The PDK used here is ASAP7 with modified .lib files: the timing, capacitance and power values were changed, while the .lef, .gds and wire RC files are unchanged. All results below are for the modified .lib, and differ from what the original PDK gives.

### src/rtl/decoder_2x4_hold.sv
// decoder_2x4_hold: 2-to-4 one-hot decoder with a valid/ready input handshake.
// Each accepted code is presented on out for HOLD_CYCLES enabled cycles. A new
// code may be accepted in the last held cycle, so words can follow each other
// with no gap. en low freezes all state.
module decoder_2x4_hold #(
    parameter int unsigned HOLD_CYCLES = 4
) (
    input  logic       clk,
    input  logic       rst_n,
    input  logic       en,
    input  logic       in_valid,
    input  logic [1:0] in,
    output logic       in_ready,
    output logic [3:0] out,
    output logic       out_valid,
    output logic [7:0] accept_cnt
);

    typedef enum logic {
        IDLE,
        HOLD
    } state_t;

    localparam logic [7:0] HOLD_LOAD = 8'(HOLD_CYCLES);

    state_t     state;
    state_t     state_nxt;
    logic [7:0] hold_cnt;
    logic [7:0] hold_cnt_nxt;
    logic [3:0] out_nxt;
    logic       out_valid_nxt;
    logic [7:0] accept_cnt_nxt;
    logic       last_hold;
    logic       accept;

    assign last_hold = (state == HOLD) && (hold_cnt == 8'd1);
    assign accept    = in_valid & in_ready;

    // Ready when idle or in the final held cycle; never while frozen or in reset.
    always_comb begin
        in_ready = en & rst_n & ((state == IDLE) | last_hold);
    end

    // Next-state and next-output logic; everything holds unless enabled.
    always_comb begin
        state_nxt      = state;
        hold_cnt_nxt   = hold_cnt;
        out_nxt        = out;
        out_valid_nxt  = out_valid;
        accept_cnt_nxt = accept_cnt;

        if (en) begin
            if (accept) begin
                // Accepting in the last held cycle reloads directly: no zero word.
                state_nxt      = HOLD;
                hold_cnt_nxt   = HOLD_LOAD;
                out_nxt        = 4'b0001 << in;
                out_valid_nxt  = 1'b1;
                accept_cnt_nxt = accept_cnt + 8'd1;
            end else begin
                case (state)
                    IDLE: begin
                        state_nxt = IDLE;
                    end
                    HOLD: begin
                        if (hold_cnt == 8'd1) begin
                            state_nxt     = IDLE;
                            hold_cnt_nxt  = '0;
                            out_nxt       = '0;
                            out_valid_nxt = 1'b0;
                        end else begin
                            hold_cnt_nxt = hold_cnt - 8'd1;
                        end
                    end
                    default: begin
                        state_nxt     = IDLE;
                        hold_cnt_nxt  = '0;
                        out_nxt       = '0;
                        out_valid_nxt = 1'b0;
                    end
                endcase
            end
        end
    end

    // State and output registers with synchronous active-low reset.
    always_ff @(posedge clk) begin
        if (!rst_n) begin
            state      <= IDLE;
            hold_cnt   <= '0;
            out        <= '0;
            out_valid  <= 1'b0;
            accept_cnt <= '0;
        end else begin
            state      <= state_nxt;
            hold_cnt   <= hold_cnt_nxt;
            out        <= out_nxt;
            out_valid  <= out_valid_nxt;
            accept_cnt <= accept_cnt_nxt;
        end
    end

endmodule

### config.mk
export PLATFORM = asap7
export DESIGN_NAME = decoder_2x4_hold
export DESIGN_NICKNAME = d
export VERILOG_FILES = /design/src/rtl/decoder_2x4_hold.sv
export SDC_FILE = /design/constraint.sdc
export NUM_CORES = 1
export LEC_CHECK = 0
export BUFFER_PORTS_ARGS = -buffer_cell BUFx2_ASAP7_75t_R
export CAP_MARGIN = 30
export CORE_UTILIZATION = 50
export CORNER = TC
export CTS_CLUSTER_SIZE = 30
export DETAILED_ROUTE_END_ITERATION = 8
export PLACE_DENSITY = 0.83
export SYNTH_ARGS = -nofsm -noshare
export SYNTH_HDL_FRONTEND = slang
export SYNTH_SLANG_ARGS = --single-unit
export TC_NLDM_LIB_FILES = /design/modified/asap7sc7p5t_AO_RVT_TT_nldm_211120.lib /design/modified/asap7sc7p5t_INVBUF_RVT_TT_nldm_220122.lib /design/modified/asap7sc7p5t_OA_RVT_TT_nldm_211120.lib /design/modified/asap7sc7p5t_SIMPLE_RVT_TT_nldm_211120.lib /design/modified/asap7sc7p5t_SEQ_RVT_TT_nldm_220123.lib
export TNS_END_PERCENT = 30
### constraint.sdc
# times in ps, capacitances in fF
create_clock -name clk -period 500 [get_ports clk]
set_input_delay 25 -clock clk [delete_from_list [all_inputs] [get_ports clk]]
set_output_delay 25 -clock clk [all_outputs]
set_load 3 [all_outputs]
### asap7_excerpts/config.mk
# Excerpt of asap7/config.mk
# A value set with ?= is a default, which the design's own settings replace.
export DONT_USE_CELLS          = *x1p*_ASAP7* *xp*_ASAP7*
export DONT_USE_CELLS          += SDF* ICG*
export IO_PLACER_H             ?= M4
export IO_PLACER_V             ?= M5
export MIN_ROUTING_LAYER       ?= M2
export MIN_CLK_ROUTING_LAYER   ?= M4
export MAX_ROUTING_LAYER       ?= M7
### asap7_excerpts/tech.lef
# Excerpt of asap7/lef/asap7_tech_1x_201209.lef
LAYER M2
  TYPE ROUTING ;
  DIRECTION HORIZONTAL ;
  WIDTH 0.018 ;
  PITCH 0.045 0.036 ;
END M2
LAYER M3
  TYPE ROUTING ;
  DIRECTION VERTICAL ;
  PITCH 0.036 ;
  WIDTH 0.018 ;
END M3
LAYER M4
  TYPE ROUTING ;
  DIRECTION HORIZONTAL ;
  PITCH 0.048 ;
  WIDTH 0.024 ;
END M4
LAYER M5
  TYPE ROUTING ;
  DIRECTION VERTICAL ;
  PITCH 0.048 ;
  WIDTH 0.024 ;
END M5
LAYER M6
  TYPE ROUTING ;
  DIRECTION HORIZONTAL ;
  PITCH 0.064 ;
  WIDTH 0.032 ;
END M6
LAYER M7
  TYPE ROUTING ;
  DIRECTION VERTICAL ;
  PITCH 0.064 ;
  WIDTH 0.032 ;
  TYPE ROUTING ;
  DIRECTION VERTICAL ;
END M7
# Excerpt of asap7/lef/asap7sc7p5t_28_R_1x_220121a.lef
SITE asap7sc7p5t
  CLASS CORE ;
  SIZE 0.054 BY 0.270 ;
END asap7sc7p5t
### asap7_excerpts/setRC.tcl
# Excerpt of asap7/setRC.tcl
# Resistance in kohm and capacitance in fF, per um of wire. Final timing uses extracted values instead.
set_layer_rc -layer M2 -resistance 4.62311E-02 -capacitance 1.84542E-01
set_layer_rc -layer M3 -resistance 3.63251E-02 -capacitance 1.53955E-01
set_layer_rc -layer M4 -resistance 2.03083E-02 -capacitance 1.89434E-01
set_layer_rc -layer M5 -resistance 1.93005E-02 -capacitance 1.71593E-01
set_layer_rc -layer M6 -resistance 1.18619E-02 -capacitance 1.76146E-01
set_layer_rc -layer M7 -resistance 1.25311E-02 -capacitance 1.47030E-01
set_wire_rc -signal -resistance 3.23151E-02 -capacitance 1.73323E-01
set_wire_rc -clock -resistance 5.13971E-02 -capacitance 1.44549E-01
### asap7_excerpts/modified/cells.lib
/* modified .lib (not the original values) */
/* An excerpt, not the whole library; the values are the modified ones that the flow read. Cells:
   for some kinds of gate, the type with the most instances after synthesis of the first run. It
   also covers part of the worst setup path after layout of the first run. Delay tables are given
   for some arcs of that path, cut to the rows and columns near its slews and loads. The other
   tables are samples, cut to their first index points. Units and nominal conditions, the same in
   each file, are given once. Other cells, attributes and tables are omitted. */
/* /design/modified/asap7sc7p5t_AO_RVT_TT_nldm_211120.lib (modified) */
library (asap7sc7p5t_AO_RVT_TT_nldm_211120) {
  delay_model : table_lookup;
  capacitive_load_unit (1,ff);
  leakage_power_unit : "1pW";
  time_unit : "1ps";
  voltage_unit : "1V";
  nom_voltage : 0.7;
  lu_table_template (delay_template_7x7_x1) {
    variable_1 : input_net_transition;
    variable_2 : total_output_net_capacitance;
  }
  cell (AO21x1_ASAP7_75t_R) {
    area : 0.08748;
    leakage_power () {
      value : 67.9465;
    }
    pin (Y) {
      direction : output;
      function : "(A1 * A2) + (B)";
      max_capacitance : 46.08;
      timing () {
        related_pin : "A1";
        timing_sense : positive_unate;
        timing_type : combinational;
        cell_rise (delay_template_7x7_x1) {
          index_1 ("5, 10");
          index_2 ("0.72, 1.44");
          values ( \
            "20.0259, 23.9565", \
            "21.3566, 25.2852" \
          );
        }
      }
    }
    pin (A1) {
      direction : input;
      capacitance : 0.550465;
    }
    pin (A2) {
      direction : input;
      capacitance : 0.56432;
    }
    pin (B) {
      direction : input;
      capacitance : 0.56503;
    }
  }
}
/* /design/modified/asap7sc7p5t_INVBUF_RVT_TT_nldm_220122.lib (modified) */
library (asap7sc7p5t_INVBUF_RVT_TT_nldm_211120) {
  lu_table_template (delay_template_7x7_x1) {
    variable_1 : input_net_transition;
    variable_2 : total_output_net_capacitance;
  }
  power_lut_template (power_template_7x7_x1) {
    variable_1 : input_transition_time;
    variable_2 : total_output_net_capacitance;
  }
  cell (BUFx2_ASAP7_75t_R) {
    area : 0.0729;
    leakage_power () {
      value : 95.4982;
    }
    pin (Y) {
      direction : output;
      function : "A";
      max_capacitance : 92.16;
    }
    pin (A) {
      direction : input;
      capacitance : 0.512908;
    }
  }
  cell (BUFx6f_ASAP7_75t_R) {
    area : 0.1458;
    pin (Y) {
      direction : output;
      function : "A";
      max_capacitance : 184.32;
      timing () {
        related_pin : "A";
        timing_sense : positive_unate;
        timing_type : combinational;
        cell_rise (delay_template_7x7_x1) {
          index_1 ("20, 40, 80");
          index_2 ("2.88, 5.76, 11.52");
          values ( \
            "35.3086, 39.6166, 47.2078", \
            "44.2314, 48.6714, 56.346", \
            "56.3981, 61.0463, 68.8545" \
          );
        }
      }
    }
    pin (A) {
      direction : input;
      capacitance : 1.15476;
    }
  }
  cell (INVx1_ASAP7_75t_R) {
    area : 0.04374;
    leakage_power () {
      value : 47.0661;
    }
    pin (Y) {
      direction : output;
      function : "!A";
      max_capacitance : 46.08;
      timing () {
        related_pin : "A";
        timing_sense : negative_unate;
        timing_type : combinational;
        cell_rise (delay_template_7x7_x1) {
          index_1 ("5, 10");
          index_2 ("0.72, 1.44");
          values ( \
            "9.25558, 13.1873", \
            "11.6571, 15.5653" \
          );
        }
      }
      internal_power () {
        related_pin : "A";
        rise_power (power_template_7x7_x1) {
          index_1 ("5, 10");
          index_2 ("0.72, 1.44");
          values ( \
            "0.0741614, 0.0761018", \
            "0.0709046, 0.0727352" \
          );
        }
      }
    }
    pin (A) {
      direction : input;
      capacitance : 0.712917;
    }
  }
}
/* /design/modified/asap7sc7p5t_OA_RVT_TT_nldm_211120.lib (modified) */
library (asap7sc7p5t_OA_RVT_TT_nldm_211120) {
  lu_table_template (delay_template_7x7_x1) {
    variable_1 : input_net_transition;
    variable_2 : total_output_net_capacitance;
  }
  power_lut_template (power_template_7x7_x1) {
    variable_1 : input_transition_time;
    variable_2 : total_output_net_capacitance;
  }
  cell (OA21x2_ASAP7_75t_R) {
    area : 0.10206;
    leakage_power () {
      value : 124.475;
    }
    pin (Y) {
      direction : output;
      function : "(A1 * B) + (A2 * B)";
      max_capacitance : 92.16;
      timing () {
        related_pin : "A2";
        timing_sense : positive_unate;
        timing_type : combinational;
        cell_rise (delay_template_7x7_x1) {
          index_1 ("20, 40");
          index_2 ("1.44, 2.88");
          values ( \
            "45.6483, 52.3958", \
            "55.4334, 62.2733" \
          );
        }
      }
      internal_power () {
        related_pin : "B";
        when : "(!A1 * A2)";
        rise_power (power_template_7x7_x1) {
          index_1 ("5, 10, 20");
          index_2 ("1.44, 2.88, 5.76");
          values ( \
            "0.127008, 0.133145, 0.139372", \
            "0.1243, 0.130253, 0.136639", \
            "0.12124, 0.123996, 0.130932" \
          );
        }
      }
    }
    pin (A1) {
      direction : input;
      capacitance : 0.704449;
    }
    pin (A2) {
      direction : input;
      capacitance : 0.742812;
    }
    pin (B) {
      direction : input;
      capacitance : 0.727271;
    }
  }
}
/* /design/modified/asap7sc7p5t_SIMPLE_RVT_TT_nldm_211120.lib (modified) */
library (asap7sc7p5t_SIMPLE_RVT_TT_nldm_211120) {
  lu_table_template (delay_template_7x7_x1) {
    variable_1 : input_net_transition;
    variable_2 : total_output_net_capacitance;
  }
  cell (AND2x2_ASAP7_75t_R) {
    area : 0.08748;
    leakage_power () {
      value : 115.335;
    }
    pin (Y) {
      direction : output;
      function : "(A * B)";
      max_capacitance : 92.16;
    }
    pin (A) {
      direction : input;
      capacitance : 0.473659;
    }
    pin (B) {
      direction : input;
      capacitance : 0.515796;
    }
  }
  cell (AND4x1_ASAP7_75t_R) {
    area : 0.10206;
    pin (Y) {
      direction : output;
      function : "(A * B * C * D)";
      max_capacitance : 46.08;
      timing () {
        related_pin : "B";
        timing_sense : positive_unate;
        timing_type : combinational;
        cell_rise (delay_template_7x7_x1) {
          index_1 ("40, 80");
          index_2 ("0.72, 1.44");
          values ( \
            "69.1327, 77.2686", \
            "81.5599, 89.8876" \
          );
        }
      }
    }
    pin (A) {
      direction : input;
      capacitance : 0.582728;
    }
    pin (B) {
      direction : input;
      capacitance : 0.541471;
    }
    pin (C) {
      direction : input;
      capacitance : 0.538318;
    }
    pin (D) {
      direction : input;
      capacitance : 0.556423;
    }
  }
  cell (AND5x2_ASAP7_75t_R) {
    area : 0.2916;
    pin (Y) {
      direction : output;
      function : "(A * B * C * D * E)";
      max_capacitance : 368.64;
      timing () {
        related_pin : "A";
        timing_sense : positive_unate;
        timing_type : combinational;
        cell_rise (delay_template_7x7_x1) {
          index_1 ("10, 20, 40");
          index_2 ("5.76, 11.52");
          values ( \
            "81.2695, 106.729", \
            "86.1973, 111.652", \
            "96.3092, 121.765" \
          );
        }
      }
    }
    pin (A) {
      direction : input;
      capacitance : 0.977467;
    }
    pin (B) {
      direction : input;
      capacitance : 0.929992;
    }
    pin (C) {
      direction : input;
      capacitance : 0.958262;
    }
    pin (D) {
      direction : input;
      capacitance : 0.928666;
    }
    pin (E) {
      direction : input;
      capacitance : 0.916235;
    }
  }
  cell (NAND2x1_ASAP7_75t_R) {
    area : 0.08748;
    leakage_power () {
      value : 53.8289;
    }
    pin (Y) {
      direction : output;
      function : "(!A) + (!B)";
      max_capacitance : 46.08;
      timing () {
        related_pin : "A";
        timing_sense : negative_unate;
        timing_type : combinational;
        cell_rise (delay_template_7x7_x1) {
          index_1 ("5, 10");
          index_2 ("0.72, 1.44");
          values ( \
            "11.7261, 15.0757", \
            "13.6645, 17.124" \
          );
        }
      }
    }
    pin (A) {
      direction : input;
      capacitance : 1.28724;
    }
    pin (B) {
      direction : input;
      capacitance : 1.28743;
    }
  }
  cell (NOR2x1_ASAP7_75t_R) {
    area : 0.08748;
    leakage_power () {
      value : 71.3946;
    }
    pin (Y) {
      direction : output;
      function : "(!A * !B)";
      max_capacitance : 46.08;
      timing () {
        related_pin : "A";
        timing_sense : negative_unate;
        timing_type : combinational;
        cell_rise (delay_template_7x7_x1) {
          index_1 ("5, 10");
          index_2 ("0.72, 1.44, 2.88");
          values ( \
            "10.5406, 13.727, 20.0043", \
            "12.2483, 15.4599, 21.7698" \
          );
        }
      }
    }
    pin (A) {
      direction : input;
      capacitance : 1.11151;
    }
    pin (B) {
      direction : input;
      capacitance : 1.12907;
    }
  }
  cell (OR4x1_ASAP7_75t_R) {
    area : 0.10206;
    leakage_power () {
      value : 59.514;
    }
    pin (Y) {
      direction : output;
      function : "(A) + (B) + (C) + (D)";
      max_capacitance : 46.08;
      timing () {
        related_pin : "A";
        timing_sense : positive_unate;
        timing_type : combinational;
        cell_rise (delay_template_7x7_x1) {
          index_1 ("5, 10");
          index_2 ("0.72, 1.44");
          values ( \
            "15.521, 19.0465", \
            "17.4701, 20.979" \
          );
        }
      }
    }
    pin (A) {
      direction : input;
      capacitance : 0.822721;
    }
    pin (B) {
      direction : input;
      capacitance : 0.76156;
    }
    pin (C) {
      direction : input;
      capacitance : 0.755932;
    }
    pin (D) {
      direction : input;
      capacitance : 0.78278;
    }
  }
  cell (XNOR2x2_ASAP7_75t_R) {
    area : 0.16038;
    leakage_power () {
      value : 182.133;
    }
    pin (Y) {
      direction : output;
      function : "(A * B) + (!A * !B)";
      max_capacitance : 92.16;
      timing () {
        related_pin : "A";
        timing_sense : positive_unate;
        timing_type : combinational;
        when : "B";
        cell_rise (delay_template_7x7_x1) {
          index_1 ("5, 10, 20");
          index_2 ("1.44, 2.88");
          values ( \
            "24.5785, 28.7265", \
            "25.8744, 30.0219", \
            "28.3977, 32.5314" \
          );
        }
      }
    }
    pin (A) {
      direction : input;
      capacitance : 1.06019;
    }
    pin (B) {
      direction : input;
      capacitance : 1.02498;
    }
  }
}
/* /design/modified/asap7sc7p5t_SEQ_RVT_TT_nldm_220123.lib (modified) */
library (asap7sc7p5t_SEQ_RVT_TT_nldm_220123) {
  lu_table_template (delay_template_7x7) {
    variable_1 : input_net_transition;
    variable_2 : total_output_net_capacitance;
  }
  power_lut_template (passive_power_template_7x1) {
    variable_1 : input_transition_time;
  }
  cell (DFFHQNx1_ASAP7_75t_R) {
    area : 0.2916;
    leakage_power () {
      value : 153.924;
    }
    pin (QN) {
      direction : output;
      function : "IQN";
      max_capacitance : 46.08;
      timing () {
        related_pin : "CLK";
        timing_sense : non_unate;
        timing_type : rising_edge;
        cell_rise (delay_template_7x7) {
          index_1 ("40, 80");
          index_2 ("0.72, 1.44");
          values ( \
            "110.532, 119.954", \
            "124.905, 134.29" \
          );
        }
      }
    }
    pin (CLK) {
      direction : input;
      capacitance : 0.493725;
      internal_power () {
        when : "(!D * !QN)";
        fall_power (passive_power_template_7x1) {
          index_1 ("5, 10");
          values ( \
            "0.636959, 0.63315" \
          );
        }
      }
    }
    pin (D) {
      direction : input;
      capacitance : 0.581175;
    }
    ff (IQN,IQNN) {
      clocked_on : "CLK";
      next_state : "!D";
    }
  }
}
Results with the modified .lib:
* Word-level counts from Yosys, hierarchy flattened
Index checks and enable logic that the tools add are counted.
** Word-level totals
- Flip-flop bits (word level) :: 22
- Word-level logic and storage cells :: 32
** Cells by class
- $add $sub $neg :: 2
- Equal/unequal tests :: 1
- Shift-type cells :: 1
- Mux-type cells :: 12
- Bitwise logic cells :: 5
- Reduce and logical (&&, ||, !) cells :: 6
** Operators by type and width (number)
- 8-bit two-way mux :: 3
- 4-bit two-way mux :: 3
- 8-bit by 1-bit adder with 8-bit output (second input constant) :: 1
- 8-bit by 1-bit equality test with 1-bit output (second input constant) :: 1
- 8-bit by 1-bit subtractor with 8-bit output (second input constant) :: 1
- 1-bit two-way mux :: 5
- 2-bit AND reduction :: 2
- 2-bit nonzero test :: 2
- 1-bit by 2-bit left shift with 4-bit output (first input constant) :: 1
- 1-bit AND :: 3
- 3-bit AND reduction :: 1
- 1-bit one-hot mux with 2 select lines :: 1
- 1-bit logical AND :: 1
- 1-bit inverter :: 1
- 1-bit bitwise OR :: 1

* Logic depth before layout (Yosys ltp)
Gate-level depths: netlist of the first run.
- Word-level depth :: 7
- Depth in mapped cells :: 7
- Depth with buffers taken out :: 5

* Worst setup path before layout of the first run
No wires, ideal clock.
- Path type :: flip-flop to flip-flop
- Start :: register hold_cnt[5]
- End :: register accept_cnt[2]
- Setup time :: 37.9 ps
- Data arrival time :: 531.2 ps
- Required time :: 462.1 ps
- Setup slack :: -69.1 ps
- Stages on the path, launching flop included :: 7
- Clock period less this slack :: 569.1 ps
- Path through :: DFFHQNx1 > AND4x1 > AND5x2 > OAI21x1 > BUFx6f > OA21x2 > NOR3x1
** On the way
- Longest elaborated chain between the ends :: 6
** RTL lines
- from (decl) :: line 28 : logic [7:0] hold_cnt;
- from (signal assigned) :: line 96 : hold_cnt <= hold_cnt_nxt;
- 8-bit by 1-bit equality test with 1-bit output :: line 36 : assign last_hold = (state == HOLD) && (hold_cnt == 8'd1);
- 1-bit logical AND :: line 36
- 1-bit bitwise OR :: line 41 : in_ready = en & rst_n & ((state == IDLE) | last_hold);
- 1-bit AND :: line 41
- 1-bit AND :: line 37 : assign accept = in_valid & in_ready;
- 2-bit AND reduction (no source line)
- to (signal assigned) :: line 99 : accept_cnt <= accept_cnt_nxt;
- to (decl) :: line 16 : output logic [7:0] accept_cnt
Every way passes these cells.
A chain may end at the register's enable or synchronous reset.

* Final worst setup path of the first run
- Start :: register hold_cnt[4]
- End :: output port in_ready
** On the way
- Longest elaborated chain between the ends :: 4
** RTL lines
- 8-bit by 1-bit equality test with 1-bit output :: line 36
- 1-bit logical AND :: line 36
- 1-bit bitwise OR :: line 41
- 1-bit AND :: line 41
- to (decl) :: line 13 : output logic in_ready,
Every way passes these cells.

* The excerpt's cells in the synthesized netlist of the first run
** Cells by type
- DFFHQNx1 :: number 22, area of all instances 6.415 µm²
- INVx1 :: number 20, area of all instances 0.875 µm²
- OA21x2 :: number 9, area of all instances 0.919 µm²
- AND2x2 :: number 7, area of all instances 0.612 µm²
- AO21x1 :: number 5, area of all instances 0.437 µm²
- NOR2x1 :: number 5, area of all instances 0.437 µm²
- XNOR2x2 :: number 4, area of all instances 0.642 µm²
- AND4x1 :: number 4, area of all instances 0.408 µm²
- NAND2x1 :: number 4, area of all instances 0.350 µm²
- BUFx2 :: number 4, area of all instances 0.292 µm²
- BUFx6f :: number 2, area of all instances 0.292 µm²
- AND5x2 :: number 1, area of all instances 0.292 µm²
- OR4x1 :: number 1, area of all instances 0.102 µm²
- other types (14) :: number 40, area of all instances 4.505 µm²
- total :: number 128, area of all instances 16.577 µm²

* Cell delays on the worst setup path of the routed design of the first run
Loads are pin plus wire capacitance. Wire resistance can move a delay away from a plain table lookup.
** Start of the path
- Path type :: flip-flop to output port
- Launch clock arrival :: 89.6 ps
** Arcs
- DFFHQNx1 :: pins CLK to QN, edges rise to rise, input wire delay 0.0 ps, slew at the input 67.6 ps, load 1.41 fF, arc delay 129.5 ps, arrival at the output 219.1 ps
- AND4x1 :: pins B to Y, edges rise to rise, input wire delay 0.1 ps, slew at the input 47.0 ps, load 1.34 fF, arc delay 78.2 ps, arrival at the output 297.4 ps
- AND5x2 :: pins A to Y, edges rise to rise, input wire delay 0.2 ps, slew at the input 39.8 ps, load 2.46 fF, arc delay 81.6 ps, arrival at the output 379.1 ps
- BUFx6f :: pins A to Y, edges rise to rise, input wire delay 0.1 ps, slew at the input 42.6 ps, load 5.77 fF, arc delay 49.2 ps, arrival at the output 428.4 ps
- OA21x2 :: pins A2 to Y, edges rise to rise, input wire delay 1.0 ps, slew at the input 25.1 ps, load 1.34 fF, arc delay 47.6 ps, arrival at the output 477.0 ps
- BUFx6f :: pins A to Y, edges rise to rise, input wire delay 0.1 ps, slew at the input 22.5 ps, load 3.11 fF, arc delay 36.7 ps, arrival at the output 513.8 ps
** At the end point
- Data arrival time :: 514.1 ps
- Required time :: 475.0 ps
- Setup slack :: -39.1 ps

Results with the modified .lib:
==> results_dict.tcl, run 1 <==
set metrics [dict create \
    status "complete, but fails checks" \
    violations "negative setup slack" \
    pre_cts_slack_ps -10.6 \
    track_usage 0.0648 \
    slew_violations 0 \
    place.gp.congestion 0.527 \
    max_freq_ghz 1.85 \
    crit_path_cell_trace "AND4x1 > AND5x2 > BUFx6f > OA21x2 > BUFx6f" \
    ys_ff_latch 22 \
    worst_pin_slew_ps 140 \
    maxCapViolCount 0 \
    setup_viol 7 \
    die_area_um2 60.2 \
    cts.clk_slew.worst_paths_ps 69 \
    syn_area_um2 16.6 \
    synth_flop_cell "DFFHQNx1" \
    multi_input_area_um2 8.59 \
    core-area_um2 32.5 \
    row_count 21 \
    crit_path_end_kind "output port" \
    wl_per_cell_um 1.44 \
    cts_sinks 22 \
    leakage_nw 15.4 \
    syn_nets 134 \
    cts_root_buffer "BUFx2" \
    critPathKind "flip-flop to output port" \
    start_util 0.511 \
    drt_first_pass_iters 2 \
    post-dp-hpwl_um 226 \
    grt_max_degree 15 \
    start_kind "flip-flop" \
    grt_first_pass_wirelength_um 502 \
    rsz0062_at_grt "yes" \
    tns_ps -82.3 \
    port_buffers 19 \
    cp_data_arrival_time_ps 514 \
    slowest_delay_ps 129 \
    crit_fanout 7 \
    slew_headroom 0.562 \
    grt-ovfl-total 0 \
    synth_area_leaders "DFFHQNx1 (39%), OA21x2 (5.5%), INVx1 (5.3%)" \
    drc 0 \
    hold_viol 0 \
    min_path_type "primary input to flip-flop" \
    antenna_cells 0 \
    min_period_ps 539 \
    fillCellCount 155 \
    syn_inst 128 \
    yosysTopAreaCellShare 0.387 \
    layout.cells.non_filler 209 \
    synth_most_common_cell "DFFHQNx1" \
    dp_cells 192 \
    slowest_stage "DFFHQNx1" \
    ys_seq_area_frac 0.387 \
    fin_skew_ps 6.65 \
    io_pins 20 \
    hold_slack_ps 7.46 \
    worst_slack_ps -39.1 \
    fin_nets 174 \
    synthTopCellsByCount "DFFHQNx1 (22), INVx1 (20), OA21x2 (9)" \
    wirelength_um 300 \
    cpMostUsedCell "BUFx6f" \
    powerDensity_nw_per_um2 5090 \
    ant_nets 0 \
    synth_warnings 1 \
    fin_util 0.651 \
    post_drt_via_cell_ratio 6.15 \
    cts_tree "done" \
    synth_top_area_cell "DFFHQNx1" \
    grt_pass1_vias 1225 \
    cp_data_required_time_ps 475 \
    layout-drive-gt1-share 0.491 \
    async_reset_ff_frac 0 \
    area_delta_synth_final_pct 27.4 \
    die_y_um 7.76 \
    regArea_um2 6.42 \
    die_x_um 7.76 \
    cts.htree.levels 1 \
    avgSynthCellArea_um2 0.130 \
    synth.distinct_cells 27 \
    vias 1285 \
    clk_latency_ps 90 \
    cts_buffer_depth 2 \
    drtIter0Drc 33 \
    finalCritPeriodShare 1.08 \
    numCtsBuffers 3 \
    ir_drop_mv 2.37 \
]
through the flow:
step | area, um2 | power [W]
finish | 21.1 | 0.000108
global route | 21.1 | 0.000110
CTS | 20.7 | 0.000107
detailed placement | 19.4 | 0.0000816
global placement | 19.4 | 0.0000813
floorplan | 16.6 | 0.0000778
placed cells by master, fill, tap and decap left out, types with 3 or more instances in the layout:
| cell type | synthesis | layout |
|---|---|---|
| AND3x2 | 3 | 3 |
| BUFx6f | 2 | 5 |
| NAND2x1 | 4 | 4 |
| AND4x1 | 4 | 4 |
| OA21x2 | 9 | 9 |
| BUFx3 | 2 | 13 |
| OAI21x1 | 6 | 6 |
| AOI21x1 | 4 | 4 |
| AO32x1 | 3 | 3 |
| BUFx2 | 4 | 28 |
| DFFHQNx1 | 22 | 22 |
| AND2x2 | 7 | 6 |
| NOR2x1 | 5 | 5 |
| AO21x1 | 5 | 5 |
| INVx1 | 20 | 20 |
| AND3x1 | 6 | 6 |
| OA211x2 | 5 | 5 |
| XNOR2x2 | 4 | 4 |
cells by family (layout without fill, tap and decap cells):
group,after synthesis,after routing,synth area share
and+or+nand+nor,40,40,0.250
AOI/OAI and AO/OA,34,34,0.226
buffers and inverters,28,67,0.0985
DFF,22,22,0.387
xor gates and xnor gates,4,4,0.0387
final cells by class:
cell class              count  area share
inverters                  20      0.0414
multi-input cells          78       0.406
repair buffers             43       0.175
flip-flops and latches     22       0.304
clock buffers               4      0.0159
well taps                  42      0.0580
flip-flops by register name, indices dropped and copies added, names as in the netlist:
| name | flops |
|---|---|
| out_valid | 1 |
| hold_cnt | 8 |
| out | 4 |
| accept_cnt | 8 |
| state | 1 |
metal layers:
| metal | global-route usage | up-vias | wire [um] |
|---|---|---|---|
| M1 | - | 519 | - |
| M2 | 0.132 | 677 | 107 |
| M3 | 0.134 | 76 | 155 |
| M4 | 0.0245 | 13 | 28 |
| M5 | 0.0262 | 0 | 9 |
| M6 | 0 | 0 | 0 |
| M7 | 0 | - | 0 |
final timing paths:
path                 startpoint       endpoint  slack, ps  cells after the start
hold / removal            rst_n  accept_cnt[5]          7                      3
setup / recovery    hold_cnt[4]       in_ready        -39                      5
setup reg to reg    hold_cnt[4]    hold_cnt[2]        -12                      6
hold reg to reg   accept_cnt[6]  accept_cnt[7]        108                      2
critical path: cells and delay by family, from the launching register on:
kind	cells	cell delay, ps
flip-flops	1	129
AO/OA/AOI/OAI	1	48
buffers and inverters	2	86
AND/OR/NAND/NOR	2	160
what timing repair did:
item,4_1_cts,5_1_grt
resized for setup,4,1
setup buffers,3,3
endpoints found under the hold margin,10,0
pin swaps,4,5
setup endpoints to repair,10,15
hold buffers,7,0
power by group:
part / leakage (nW) / internal (W) / switching, W / total [W]
Clock: 0.239 / 0.00000977 / 0.0000161 / 0.0000259
Sequential: 3.25 / 0.0000605 / 0.00000145 / 0.0000620
Combinational: 12.0 / 0.00000931 / 0.0000104 / 0.0000197
(Power assumes the default switching activity.)
==> run 2, diff against run 1 <==
--- a/config.mk
+++ b/config.mk
@@ -7,6 +7,8 @@
 export LEC_CHECK = 0
 export BUFFER_PORTS_ARGS = -buffer_cell BUFx2_ASAP7_75t_R
 export CAP_MARGIN = 30
+export CORE_ASPECT_RATIO = 1.5
+export CORE_MARGIN = 1.5
 export CORE_UTILIZATION = 50
 export CORNER = TC
 export CTS_CLUSTER_SIZE = 30
Results with the modified .lib:
==> run 2 against run 1 <==
Effect of this change: the flow still finishes with violations (negative setup slack); wire length is 4.7% higher; die area is 29% higher; clock power is 8.5% lower; via count stayed put; global-route usage is 1.4 points lower; final cell count is 2.9% higher.
==> results_dict.tcl, run 2 (same netlist as run 1, synthesis figures left out) <==
set metrics [dict create \
    port_buffers 19 \
    ant_nets 0 \
    finalCritPeriodShare 1.04 \
    regArea_um2 6.42 \
    die_area_um2 77.4 \
    die_x_um 7.70 \
    regToRegStartpoint "hold_cnt[4]" \
    place.gp.congestion 0.498 \
    cts_root_buffer "BUFx2" \
    wl_m4_um 23 \
    clk_latency_ps 92 \
    numCtsBuffers 3 \
    cts_tree "done" \
    cts.clk_slew.worst_paths_ps 73 \
    top_regs "accept_cnt x8, hold_cnt x8, out x4" \
    worst_slack_ps -18.0 \
    wirelength_um 314 \
    slew_headroom 0.718 \
    rsz0062_at_grt "yes" \
    row_count 25 \
    fillCellCount 167 \
    dr_wl_m3_um 169 \
    dr.max_layer_used "M5" \
    maxCapViolCount 0 \
    cp_data_arrival_time_ps 493 \
    hold_slack_ps 13.2 \
    start_kind "flip-flop" \
    grt_first_pass_wirelength_um 508 \
    layout-drive-gt1-share 0.485 \
    tns_ps -57.8 \
    final_cell_mix "BUFx2 (26), DFFHQNx1 (22), INVx1 (20)" \
    grt-ovfl-total 0 \
    hold_viol 0 \
    worst_pin_slew_ps 90.1 \
    grt_pass1_vias 1236 \
    wl_m2_um 111 \
    post-dp-hpwl_um 243 \
    cp_data_required_time_ps 475 \
    cts.htree.levels 1 \
    crit_start "hold_cnt[4]" \
    area_delta_synth_final_pct 26.7 \
    antenna_cells 0 \
    multi_input_area_um2 8.59 \
    die_y_um 10.1 \
    post_drt_via_cell_ratio 5.98 \
    track_usage 0.0505 \
    cts_buffer_depth 2 \
    core-area_um2 31.3 \
    start_util 0.529 \
    status "complete, but fails checks" \
    grt_max_degree 20 \
    crit_fanout 5 \
    setup_viol 7 \
    min_period_ps 518 \
    wl_per_cell_um 1.46 \
    design_area_um2 21.0 \
    fin_skew_ps 8.31 \
    violations "negative setup slack" \
    slew_violations 0 \
    critPathKind "flip-flop to output port" \
    fin_nets 172 \
    cts_sinks 22 \
    io_pins 20 \
    pre_cts_slack_ps -4.73 \
    placed_cell_area_um2 19.9 \
    drt_first_pass_iters 2 \
    crit_path_end_kind "output port" \
    ir_drop_mv 1.69 \
    max_freq_ghz 1.93 \
    layout_commonest_cell "BUFx2" \
    drc 0 \
    vias 1285 \
    worstHoldStart "in[0]" \
    min_path_type "primary input to flip-flop" \
    drtIter0Drc 31 \
    leakage_nw 14.9 \
    power.total_w 0.000105 \
    powerDensity_nw_per_um2 4990 \
]
run 2: changes by cell type in the layout (fill, tap and decap cells not counted):
cell	previous run	this run
INVx3	0	1
BUFx4f	1	0
BUFx6f	5	2
BUFx2	28	26
BUFx3	13	16
run 2: final cells by class:
type / instances / area share
multi-input cells: 78 / 0.409
well taps: 50 / 0.0694
repair buffers: 41 / 0.160
clock buffers: 3 / 0.0104
flip-flops and latches: 22 / 0.306
inverters: 20 / 0.0417
clock inverters: 1 / 0.00347
run 2: path summary, 6_finish.rpt:
check | to | slack (ps) | cells after the start
worst max-delay path | in_ready | -18 | 4
worst min register to register | accept_cnt[7] | 111 | 2
worst max register to register | accept_cnt[1] | -16 | 6
worst min-delay path | out[1] | 13 | 4
run 2: metrics by stage:
step | cells | util
after global placement | 203 | 0.634
after floorplan | 128 | -
final | 215 | 0.670
after CTS | 214 | 0.665
after detailed placement | 203 | 0.634
after global routing | 215 | 0.670
run 2: critical path, cell delays in order (launching register included):
cell and delay (ps):
DFFHQNx1 133, AND4x1 79, AND5x2 90, OA21x2 61, BUFx6f 37
run 2: routing by layer:
| metal | vias up | GRT usage |
|---|---|---|
| M3 | 70 | 0.114 |
| M4 | 14 | 0.0156 |
| M6 | 0 | 0 |
| M1 | 515 | - |
| M2 | 686 | 0.0919 |
| M5 | 0 | 0.0194 |
| M7 | - | 0 |
run 2: report_power, final:
part           leakage, nW  switching, W  internal [W]
Clock                0.214     0.0000170    0.00000677
Sequential            3.25    0.00000132     0.0000605
Combinational         11.5     0.0000104    0.00000880
run 2: timing repair:
item                                    4_1_cts  5_1_grt
hold buffers                                  5        0
endpoints found under the hold margin         5        0
pin swaps                                     4        5
setup buffers                                 2        1
gates resized for setup                       3        1
endpoints found under the setup margin        7        8
==> run 3, diff against run 2 <==
==> constraint.sdc (replaced) <==
# times in ps, capacitances in fF
create_clock -name clk -period 500 [get_ports clk]
set_input_delay 75 -clock clk [delete_from_list [all_inputs] [get_ports clk]]
set_output_delay 75 -clock clk [all_outputs]
set_load 3 [all_outputs]
Results with the modified .lib:
==> run 3 against run 2 <==
Effect of this change: critical endpoint unchanged; clock power up 2%; power about the same; via count fell by 1.1%; core utilization decreased by 0.79 points; cell area decreased by 1.2%; critical path type unchanged; highest routed layer unchanged; largest cell class unchanged; the flow still finishes with violations (negative setup slack); largest power group unchanged.
==> results_dict.tcl, run 3 (same netlist as run 1, synthesis figures left out) <==
set metrics [dict create \
    status "complete, but fails checks" \
    violations "negative setup slack" \
    cts_tree "done" \
    pre_cts_slack_ps -3.17 \
    drtIter0Drc 26 \
    wirelength_um 301 \
    whs_path_depth 3 \
    path_depth 4 \
    slowest_delay_ps 134 \
    crit_fanout 2 \
    max_freq_ghz 1.85 \
    crit_path_cell_trace "AND4x1 > AND5x2 > OA21x2 > BUFx6f" \
    worst_pin_slew_ps 90.1 \
    critical_path_buf_inv_count 1 \
    r2r_slack_ps -35 \
    grt.busiest_layer "M3" \
    reg2reg_to "accept_cnt[5]" \
    place.gp.congestion 0.498 \
    m2_usage 0.0962 \
    top_regs "accept_cnt x8, hold_cnt x8, out x4" \
    start_kind "flip-flop" \
    regToRegStartpoint "hold_cnt[4]" \
    grt-ovfl-total 0 \
    power.total_w 0.000105 \
    fin_nets 170 \
    hold_viol 0 \
    fin_skew_ps 10.7 \
    critPathKind "flip-flop to output port" \
    slew_violations 0 \
    clk_latency_ps 95 \
    powerDensity_nw_per_um2 5050 \
    leakage_nw 14.6 \
    antenna_cells 0 \
    crit_path_end_kind "output port" \
    cts_root_buffer "BUFx2" \
    die_area_um2 77.4 \
    worst_slack_ps -41.3 \
    start_util 0.529 \
    grt_pass1_vias 1159 \
    area_delta_synth_final_pct 25.2 \
    worst-r2r-cell-count 7 \
    cts.clk_slew.worst_paths_ps 76 \
    ant_nets 0 \
    setup_viol 11 \
    min_path_type "primary input to flip-flop" \
    row_count 25 \
    fillCellCount 169 \
    worstHoldStart "in[0]" \
    finalCritPeriodShare 1.08 \
    drc 0 \
    grt_max_degree 15 \
    drt_first_pass_iters 4 \
    post-dp-hpwl_um 244 \
    cp_top_family "simple AND/OR/NAND/NOR gates" \
    layout.cells.non_filler 213 \
    wl_per_cell_um 1.41 \
    dp_cells 205 \
    vias 1271 \
    ir_drop_mv 1.79 \
    cp_data_required_time_ps 425 \
    port_buffers 19 \
    grt_first_pass_wirelength_um 498 \
    crit_start "hold_cnt[4]" \
    use_m3 0.109 \
    critPathCapture "in_ready" \
    io_pins 20 \
    slowest_stage "DFFHQNx1" \
    numCtsBuffers 3 \
    die_x_um 7.70 \
    track_usage 0.0494 \
    cts_buffer_depth 2 \
    die_y_um 10.1 \
    min_period_ps 541 \
    layout_commonest_cell "BUFx2" \
    grt_use_m4 0.0145 \
    maxCapViolCount 0 \
    cts_sinks 22 \
    slew_headroom 0.718 \
    cts.htree.levels 1 \
    rsz0062_at_grt "yes" \
    final_cell_mix "BUFx2 (23), DFFHQNx1 (22), INVx1 (20)" \
    layout-drive-gt1-share 0.479 \
    cp_data_arrival_time_ps 466 \
    post_drt_via_cell_ratio 5.97 \
    core-area_um2 31.3 \
]
==> run 3: cell types whose count changed in the layout (fill, tap and decap cells not counted), sizes merged <==
cell,delta
BUF,-2
==> run 3: through the flow <==
| stage | setup TNS [ps] | hold WS (ps) | cell area [um2] | utilization |
|---|---|---|---|---|
| 2_1_floorplan | -384 | 77.4 | 16.6 | - |
| 3_3_place_gp | 0 | 110 | 20.1 | 0.640 |
| 3_5_place_dp | -4.76 | 112 | 20.1 | 0.640 |
| 4_1_cts | -222 | 25.8 | 20.7 | 0.662 |
| 5_1_grt | -492 | 21.5 | 20.7 | 0.662 |
| 6_report | -249 | 28.8 | 20.7 | 0.662 |
==> run 3: final cells by class <==
| class | instances | area, um2 | share of cell area |
|---|---|---|---|
| well taps | 50 | 1.46 | 0.0703 |
| clock buffers | 3 | 0.219 | 0.0105 |
| repair buffers | 39 | 3.18 | 0.153 |
| flip-flops and latches | 22 | 6.42 | 0.309 |
| multi-input cells | 78 | 8.53 | 0.411 |
| clock inverters | 1 | 0.0729 | 0.00351 |
| inverters | 20 | 0.875 | 0.0422 |
==> run 3: how the worst min path moves through the flow <==
stage,endpoint,slack (ps)
CTS,out[1],26
global placement,accept_cnt[7],110
finish,out[1],29
detailed placement,accept_cnt[7],112
global route,out[1],22
floorplan,out[1],77
==> run 3: tightest hold or removal path, delay by kind of cell <==
kind            cells  cell delay [ps]
buf+inv             2               65
compound gates      1               27
==> run 3: power by group <==
group	total, W	switching (W)	internal [W]	leakage (nW)
Combinational	0.0000187	0.0000101	0.00000857	11.2
Clock	0.0000242	0.0000174	0.00000677	0.214
Sequential	0.0000619	0.00000132	0.0000606	3.25
Total	0.000105	0.0000288	0.0000759	14.6
==> run 3: repair_timing <==
item	CTS	global route
setup buffers	2	0
pin swaps	1	0
endpoints found under the setup margin	7	17
hold endpoints to repair	3	0
gates resized for setup	2	0
hold buffers	2	0
==> run 3: per-layer routing <==
| layer | part of all wire | wire (um) |
|---|---|---|
| M2 | 0.36 | 108 |
| M3 | 0.53 | 161 |
| M4 | 0.073 | 22 |
| M5 | 0.027 | 8 |
| M6 | 0 | 0 |
| M7 | 0 | 0 |
